==> src/rtl/adjust_scheduler_pkg.sv <==
// Shared types and helpers for adjust_scheduler: FSM states, step direction
// encoding and a constant clog2 used to size channel indices.
package adjust_pkg;

  typedef enum logic {
    IDLE = 1'b0,
    CALC = 1'b1
  } state_t;

  localparam logic DIR_DEC = 1'b0;
  localparam logic DIR_INC = 1'b1;

  // Never returns less than 1 so a 1-channel index still has a bit.
  function automatic int clog2(input int n);
    int r;
    r = 0;
    while ((1 << r) < n) r++;
    return (r < 1) ? 1 : r;
  endfunction

endpackage

==> src/rtl/adjust_scheduler_rr_arbiter.sv <==
// Combinational round-robin arbiter: picks the first requesting channel at
// or after ptr (wrapping), returning both a one-hot grant and its index.
module rr_arbiter #(
  parameter int CHANNELS = 3,
  parameter int CW       = 2
) (
  input  logic [CHANNELS-1:0] req,
  input  logic [CW-1:0]       ptr,
  output logic [CHANNELS-1:0] grant,
  output logic [CW-1:0]       idx
);

  logic [CW:0] cand;
  logic        found;

  always_comb begin
    grant = '0;
    idx   = '0;
    found = 1'b0;
    cand  = '0;
    for (int k = 0; k < CHANNELS; k++) begin
      cand = {1'b0, ptr} + (CW+1)'(k);
      if (cand >= (CW+1)'(CHANNELS)) cand = cand - (CW+1)'(CHANNELS);
      if (!found && req[cand[CW-1:0]]) begin
        found                = 1'b1;
        grant[cand[CW-1:0]]  = 1'b1;
        idx                  = cand[CW-1:0];
      end
    end
  end

endmodule

==> src/rtl/adjust_scheduler.sv <==
// Shares one bounded add/subtract datapath between CHANNELS up/down button pairs.
// Define ADJUST_SCHEDULER_AUTO_REPEAT_EN to add hold-to-repeat per channel.
module adjust_scheduler
  import adjust_pkg::*;
#(
  parameter int CHANNELS      = 3,
  parameter int BITS          = 9,
  parameter int MIN           = 0,
  parameter int MAX           = 359,
  parameter int STEP          = 1,
  parameter int WRAP          = 1,
  parameter int REPEAT_DELAY  = 50,
  parameter int REPEAT_PERIOD = 10
) (
  input  logic                           Clock,
  input  logic                           resetn,
  input  logic [CHANNELS-1:0]            inc,
  input  logic [CHANNELS-1:0]            dec,
  output logic [CHANNELS*(BITS+1)-1:0]   values,
  output logic                           upd_valid,
  output logic [clog2(CHANNELS)-1:0]     upd_ch,
  output logic [CHANNELS-1:0]            pending,
  output logic                           busy
);

  localparam int W  = BITS + 1;
  localparam int WE = W + 1;
  localparam int CW = clog2(CHANNELS);

  if (CHANNELS < 2 || CHANNELS > 8 || MIN < 0 || MIN >= MAX || MAX >= (1 << W) ||
      STEP < 1 || STEP > MAX - MIN || REPEAT_DELAY < 1 || REPEAT_PERIOD < 1) begin : g_bad_config
    $error("adjust_scheduler: illegal parameter combination");
  end

  logic [CHANNELS-1:0] act;
  logic [CHANNELS-1:0] rise;
  logic [CHANNELS-1:0] rep_fire;
  logic [CHANNELS-1:0] accept;
  logic [CHANNELS-1:0] clr;
  logic [CHANNELS-1:0] act_prev_reg;
  logic [CHANNELS-1:0] pending_reg, pending_next;
  logic [CHANNELS-1:0] dir_reg, dir_next;
  logic [W-1:0]        value_reg [CHANNELS];

  state_t              state_reg, state_next;
  logic [CW-1:0]       ch_reg, ch_next;
  logic [CW-1:0]       ptr_reg, ptr_next;
  logic [W-1:0]        operand_reg, operand_next;
  logic                op_dir_reg, op_dir_next;
  logic                write_en;
  logic [W-1:0]        result;
  logic [WE-1:0]       op_ext, sum_ext;
  logic                upd_valid_reg;
  logic [CW-1:0]       upd_ch_reg;
  logic [CHANNELS-1:0] grant_oh;
  logic [CW-1:0]       grant_idx;

  genvar gi;
  generate
    for (gi = 0; gi < CHANNELS; gi++) begin : g_ch
      assign act[gi]  = inc[gi] ^ dec[gi];
      assign rise[gi] = act[gi] & ~act_prev_reg[gi];

`ifdef ADJUST_SCHEDULER_AUTO_REPEAT_EN
      localparam int RMAX = (REPEAT_DELAY > REPEAT_PERIOD) ? REPEAT_DELAY : REPEAT_PERIOD;
      localparam int RW   = clog2(RMAX + 1);
      logic [RW-1:0] rep_cnt_reg;
      logic          hold_dir_reg;
      logic          held;

      // The press cycle itself counts as the first held cycle.
      assign held         = act[gi] & act_prev_reg[gi] & (inc[gi] == hold_dir_reg);
      assign rep_fire[gi] = held & (rep_cnt_reg <= RW'(1));

      always_ff @(posedge Clock) begin
        if (resetn) begin
          rep_cnt_reg  <= '0;
          hold_dir_reg <= DIR_DEC;
        end else if (!act[gi]) begin
          rep_cnt_reg  <= '0;
        end else if (!held) begin
          rep_cnt_reg  <= RW'(REPEAT_DELAY - 1);
          hold_dir_reg <= inc[gi];
        end else if (rep_fire[gi]) begin
          rep_cnt_reg  <= RW'(REPEAT_PERIOD);
        end else begin
          rep_cnt_reg  <= rep_cnt_reg - 1'b1;
        end
      end
`else
      assign rep_fire[gi] = 1'b0;
`endif

      // A clear in the same cycle frees the slot, so the new request wins.
      assign accept[gi]       = (rise[gi] | rep_fire[gi]) & (~pending_reg[gi] | clr[gi]);
      assign pending_next[gi] = accept[gi] | (pending_reg[gi] & ~clr[gi]);
      assign dir_next[gi]     = accept[gi] ? inc[gi] : dir_reg[gi];
      assign values[gi*W +: W] = value_reg[gi];
    end
  endgenerate

  rr_arbiter #(
    .CHANNELS (CHANNELS),
    .CW       (CW)
  ) u_arb (
    .req   (pending_reg),
    .ptr   (ptr_reg),
    .grant (grant_oh),
    .idx   (grant_idx)
  );

  // Bound checks use one extra bit so operand+STEP cannot overflow.
  always_comb begin
    op_ext  = {1'b0, operand_reg};
    sum_ext = op_ext;
    result  = operand_reg;
    if (op_dir_reg == DIR_INC) begin
      sum_ext = op_ext + WE'(STEP);
      if (sum_ext > WE'(MAX)) result = (WRAP != 0) ? W'(MIN) : W'(MAX);
      else                    result = sum_ext[W-1:0];
    end else begin
      sum_ext = op_ext - WE'(STEP);
      if (op_ext < WE'(MIN + STEP)) result = (WRAP != 0) ? W'(MAX) : W'(MIN);
      else                          result = sum_ext[W-1:0];
    end
  end

  always_comb begin
    state_next   = state_reg;
    ch_next      = ch_reg;
    ptr_next     = ptr_reg;
    operand_next = operand_reg;
    op_dir_next  = op_dir_reg;
    clr          = '0;
    write_en     = 1'b0;
    case (state_reg)
      IDLE: begin
        if (|pending_reg) begin
          state_next   = CALC;
          ch_next      = grant_idx;
          operand_next = value_reg[grant_idx];
          op_dir_next  = |(grant_oh & dir_reg);
        end
      end
      CALC: begin
        write_en   = 1'b1;
        clr        = CHANNELS'(1) << ch_reg;
        ptr_next   = (ch_reg == CW'(CHANNELS - 1)) ? '0 : ch_reg + 1'b1;
        state_next = IDLE;
      end
      default: state_next = IDLE;
    endcase
  end

  always_ff @(posedge Clock) begin
    if (resetn) begin
      state_reg     <= IDLE;
      ch_reg        <= '0;
      ptr_reg       <= '0;
      operand_reg   <= '0;
      op_dir_reg    <= DIR_DEC;
      act_prev_reg  <= '0;
      pending_reg   <= '0;
      dir_reg       <= {CHANNELS{DIR_DEC}};
      upd_valid_reg <= 1'b0;
      upd_ch_reg    <= '0;
      for (int k = 0; k < CHANNELS; k++) value_reg[k] <= W'(MIN);
    end else begin
      state_reg     <= state_next;
      ch_reg        <= ch_next;
      ptr_reg       <= ptr_next;
      operand_reg   <= operand_next;
      op_dir_reg    <= op_dir_next;
      act_prev_reg  <= act;
      pending_reg   <= pending_next;
      dir_reg       <= dir_next;
      upd_valid_reg <= write_en;
      if (write_en) begin
        upd_ch_reg         <= ch_reg;
        value_reg[ch_reg]  <= result;
      end
    end
  end

  assign upd_valid = upd_valid_reg;
  assign upd_ch    = upd_ch_reg;
  assign pending   = pending_reg;
  assign busy      = (state_reg == CALC);

endmodule

==> config.mk <==
export PLATFORM = ihp-sg13g2
export DESIGN_NAME = adjust_scheduler
export DESIGN_NICKNAME = d
export VERILOG_FILES = /design/src/rtl/adjust_scheduler_pkg.sv /design/src/rtl/adjust_scheduler_rr_arbiter.sv /design/src/rtl/adjust_scheduler.sv
export SDC_FILE = /design/constraint.sdc
export NUM_CORES = 1
export LEC_CHECK = 0
export BUFFER_PORTS_ARGS = -buffer_cell sg13g2_buf_2
export CAP_MARGIN = 25
export CORE_MARGIN = 25
export CORE_UTILIZATION = 56
export DETAILED_ROUTE_END_ITERATION = 16
export PLACE_DENSITY_LB_ADDON = 0.25
export SLEW_MARGIN = 20
export SYNTH_ARGS = -nofsm -noshare
export SYNTH_HDL_FRONTEND = slang
export SYNTH_SLANG_ARGS = --single-unit
==> constraint.sdc <==
create_clock -name Clock -period 1.5 [get_ports Clock]
set_input_delay 0.15 -clock Clock [delete_from_list [all_inputs] [get_ports Clock]]
set_output_delay 0.15 -clock Clock [all_outputs]
set_load 0.02 [all_outputs]
Word level (Yosys, flattened, before mapping)

Memories as Yosys holds them, arrays and structs flattened. A register that Yosys moved wholly into a read port is not among the register bits.
Cells that the tools add are included.
W data, S select, Z words.

Add/subtract/negate cells: 8
Magnitude comparators: 11
Equal/unequal tests: 1
Shift operators: 1
Mux-type cells: 39
Bitwise operators: 31
Reductions and logical operators: 11

Operator list:

| kind                    | number |
|---|---|
| $mux W10                | 4 |
| $mux W1                 | 16 |
| $mux W2                 | 8 |
| $mux W3                 | 4 |
| $add A10 B1 Y11 const B | 1 |
| $gt A11 B9 Y1 const B   | 1 |
| $lt A10 B1 Y1 const B   | 1 |
| $not A1 Y1              | 10 |
| $reduce_or A10 Y1       | 1 |
| $sub A10 B1 Y10 const B | 1 |
| $and A1 B1 Y1           | 9 |
| $lt A2 B3 Y1 const B    | 3 |
| $bmux W1 S2             | 3 |
| $demux W1 S2            | 3 |
| $ge A2 B1 Y1 const B    | 3 |
| $ge A3 B2 Y1 const B    | 2 |
| $or A1 B1 Y1            | 6 |
| $or A3 B3 Y3            | 2 |
| $reduce_or A3 Y1        | 2 |
| $sub A2 B2 Y2 const B   | 3 |
| $logic_and A1 B1 Y1     | 5 |
| $add A2 B1 Y3 const B   | 1 |
| $add A2 B2 Y3 const B   | 1 |
| $and A3 B3 Y3           | 1 |
| other kinds (8)         | 11 |

Register bits: 18
Memory bits (writable): 30
Input port bits: 8
Output and inout bits: 37
Word-level logic and storage cells: 114
Memories kept: 1

Memory list:

| memory    | depth | width | read ports | clocked after Yosys merged registers in | wr ports | RTL line               | text |
|---|---|---|---|---|---|---|---|
| value_reg | 3     | 10    | 4          | 1                                       | 3        | adjust_scheduler.sv:43 | `logic [W-1:0] value_reg [CHANNELS];` |

Logic depth before layout (Yosys ltp)

Depth in word-level cells: 13
Mapped depth: 7
Mapped depth without buffers: 5

Modules after synthesis

A second synthesis with hierarchy kept.

Cell total of the unflattened synthesis: 373
Area total of the unflattened synthesis: 6364.7 um^2

By module, submodules not included:

| module           | times used | cells each | area each (um^2) | seq. area each (um^2) |
|---|---|---|---|---|
| adjust_scheduler | 1          | 359        | 6225.0           | 3331.2 |
| rr_arbiter       | 1          | 14         | 139.7            | 0.0 |

Worst setup path before layout

Ideal clock, no wire load.

Path kind: register to register
Start: register operand_reg[0], read port of value_reg
End: memory value_reg[0][7] in the netlist's numbering
Setup time: 0.129 ns
Arrival time: 1.047 ns
Setup slack: 0.324 ns
Cell stages (with the launch flop): 7
Path buffers: 1
Path through: dfrbpq_1 buf_16 or4_2 nor4_2 mux2_1 a22oi_1 a21oi_1

RTL lines:

| item        | RTL line               | text |
|---|---|---|
| from (decl) | adjust_scheduler.sv:48 | `logic [W-1:0] operand_reg, operand_next;` |
| to (decl)   | adjust_scheduler.sv:43 |  |

==> reports/results.ini <==
[grt]
grt_pass1_wl_microns=19840
track_usage_pct=7.599
grt_overflow=0
antenna_found_initial=0
first_global_vias=3002
grt_max_degree=17

[synth]
netlist_top_cells_area=dfrbpq_1 (49%), o21ai_1 (8.5%), a21oi_1 (5.8%)
yosysSeqAreaShare_pct=48.68
syn_area_sq_mm=0.005837
synth-main-ff-cell=dfrbpq_1
synth_seq_cells=58
synth_comb_area_leader=compound AO/OA/AOI/OAI gates
synth_compound_area_share_pct=20.76
avgSynthCellArea_sq_um=15.61
synth-simple-area-share_pct=20.67
synth_cell_types=34
yosysTopAreaCell=dfrbpq_1
synth-xor-area-share_pct=2.487
synthMuxAreaShare_pct=0.9327
synth_top_area_share_pct=48.68
yosysWarnings=1
syn_inst=374

[routing]
drc=0
ant_nets=0
viasPerCell=5.926
totalWireLength_microns=12460
vias=3034
wl_per_cell_microns=24.34
first_iter_violations=191
first_pass_iters=4

[flow_run]
maxCapViolCount=0

[critical_path]
critPathArrivalTime_ns=1.60
cp_max_fo=7
startpoint_type=flop
startpoint=operand_reg[4]$_SDFFE_PP0P_
path_cells=buf_1, and2_1, nand2_1, and4_1, a221oi_1, a21oi_1
cp_slowest_cell=a221oi_1
critPathKind=flop to flop
critPathCaptureType=flop
slowest_delay_ns=0.28
reg2reg_from=operand_reg[4]$_SDFFE_PP0P_
worst_ep_required_time_ns=1.71

[sta]
tightest_slew_ns=0.2853
max_slew_margin_pct=88.62
setup_viol=0
skew_ns=0.004933
finalHoldViolations=0
finalMaxSlewViolations=0
layout_setup_ws_ns=0.1103
fmax_mhz=719.6
fin_tns_setup_ns=0
rsz0062_at_grt=no
layout_min_cycle_time_ns=1.390
fin_crit_sh_pct=92.64
fanout_violations=1

[cts]
insertion_delay_ns=0.33
htree_levels=4
numCtsBuffers=17
cts_hold_buf=1
cts_resized=0
cts_tree=done
cts.reportedPaths.clkPinSlew_ns=0.03
clock-root-buffer=buf_4
clockBufferDepth=2
postCtsSetupBuffers=0
clkSinkCount=58

[placement]
hpwl_microns=9889
place_congestion=0.4972
dpl_worst_slack_ns=0.1704
io_buffers=44

[power]
peakVddDrop_uv=7886
leakage_nw=216.1
power_w=0.004207
p_per_area_mw_per_mm2=592.4

[floorplanning]
ioPinCount=45
fp-row-count=26
die_h_microns=152.1
dieArea_sq_mm=0.02313
taps=0
initial_core_util_pct=58.64
chipWidth_microns=152.1
core_sq_mm=0.009954

[layout]
fin_nets=516
diodes=0
area_growth_pct=21.67
final_layout_size_suffix_gt1_share_pct=13.09
largest_reg_flops=30

[status]
violations=max-fanout violations
status=finished, violations left

[hold_path]
hp-class=primary input to flop
hold_start=inc[2]

==> through the flow <==
| step | std cells | hold slack (ns) | util [%] | cell area [sq um] |
|---|---|---|---|---|
| 3_5_place_dp | 487 | 0.2905 | 66.75 | 6644 |
| 5_1_grt | 512 | 0.005459 | 71.35 | 7102 |
| 6_report | 512 | 0.01693 | 71.35 | 7102 |
| 4_1_cts | 511 | 0.003603 | 71.18 | 7085 |
| 2_1_floorplan | 431 | 0.2614 | - | 6251 |
| 3_3_place_gp | 487 | 0.2874 | 66.75 | 6644 |
==> synth_stat cells, types with 2 or more instances <==
cell type / instances
dfrbpq_1: 58
o21ai_1: 55
a21oi_1: 37
nand2_1: 32
nor2_1: 25
inv_1: 19
a22oi_1: 18
and2_1: 18
buf_1: 16
nand3_1: 13
nor2b_1: 13
nand2b_1: 10
a221oi_1: 9
nor3_1: 8
xnor2_1: 8
buf_4: 5
a21o_1: 4
mux2_1: 3
nand3b_1: 2
nand4_1: 2
nor3_2: 2
nor4_1: 2
nor4_2: 2
or2_1: 2
xor2_1: 2
==> final timing paths <==
path | end | slack (ns) | depth (start not counted)
max | value_reg[0][5]$_SDFFCE_PN0P_ | 0.11 | 6
min | dir_reg[2]$_SDFFE_PP0P_ | 0.02 | 3
max reg2reg | value_reg[0][5]$_SDFFCE_PN0P_ | 0.11 | 6
min reg2reg | value_reg[2][1]$_SDFFCE_PN0P_ | 0.30 | 2
==> worst max-delay path, delay by kind of cell (launching register included) <==
| family | cells | cell delay (ns) |
|---|---|---|
| and+or+nand+nor | 3 | 0.45 |
| buffers and inverters | 1 | 0.19 |
| AOI/OAI and AO/OA | 2 | 0.40 |
| DFF | 1 | 0.22 |
==> cell families (layout without fill, tap and decap cells) <==
| logic type | Yosys count | in the layout |
|---|---|---|
| xor gates and xnor gates | 10 | 10 |
| muxes | 3 | 3 |
| and+or+nand+nor | 136 | 136 |
| other | 1 | 58 |
| DFF | 58 | 58 |
| buffers and inverters | 43 | 124 |
| AOI/OAI and AO/OA | 123 | 123 |
==> routing by layer <==
| layer | GRT usage, % | wire length [microns] | vias to the layer above |
|---|---|---|---|
| Metal1 | - | - | 1567 |
| Metal2 | 19.09 | 6209 | 1360 |
| Metal3 | 11.86 | 5556 | 104 |
| Metal4 | 0.2895 | 674 | 3 |
| Metal5 | 0 | 23 | - |
==> cell usage in the layout, fill, tap and decap left out, drive strengths merged <==
master	n
buf	97
dfrbpq	58
tiehi	58
o21ai	55
a21oi	37
nand2	32
nor2	26
inv	25
and2	18
a22oi	18
nor2b	13
nand3	13
nand2b	10
nor3	10
a221oi	9
xnor2	8
a21o	4
nor4	4
mux2	3
or2	2
nand3b	2
nand4	2
xor2	2
dlygate4sd3	2
or4	1
or3	1
and3	1
and4	1
==> cell type report <==
type	count	area, sq um
fillers	476	2852
flip-flops and latches	58	2841
multi-input cells	272	2618
repair buffers	82	693.1
tie cells	58	420.9
clock buffers	17	391.9
inverters	19	103.4
clock inverters	6	32.66
==> where the power goes <==
group / internal [W] / switching, W
Combinational: 0.000230 / 0.000397
Clock: 0.000814 / 0.000463
Sequential: 0.00223 / 0.0000704
(Power assumes the default switching activity.)
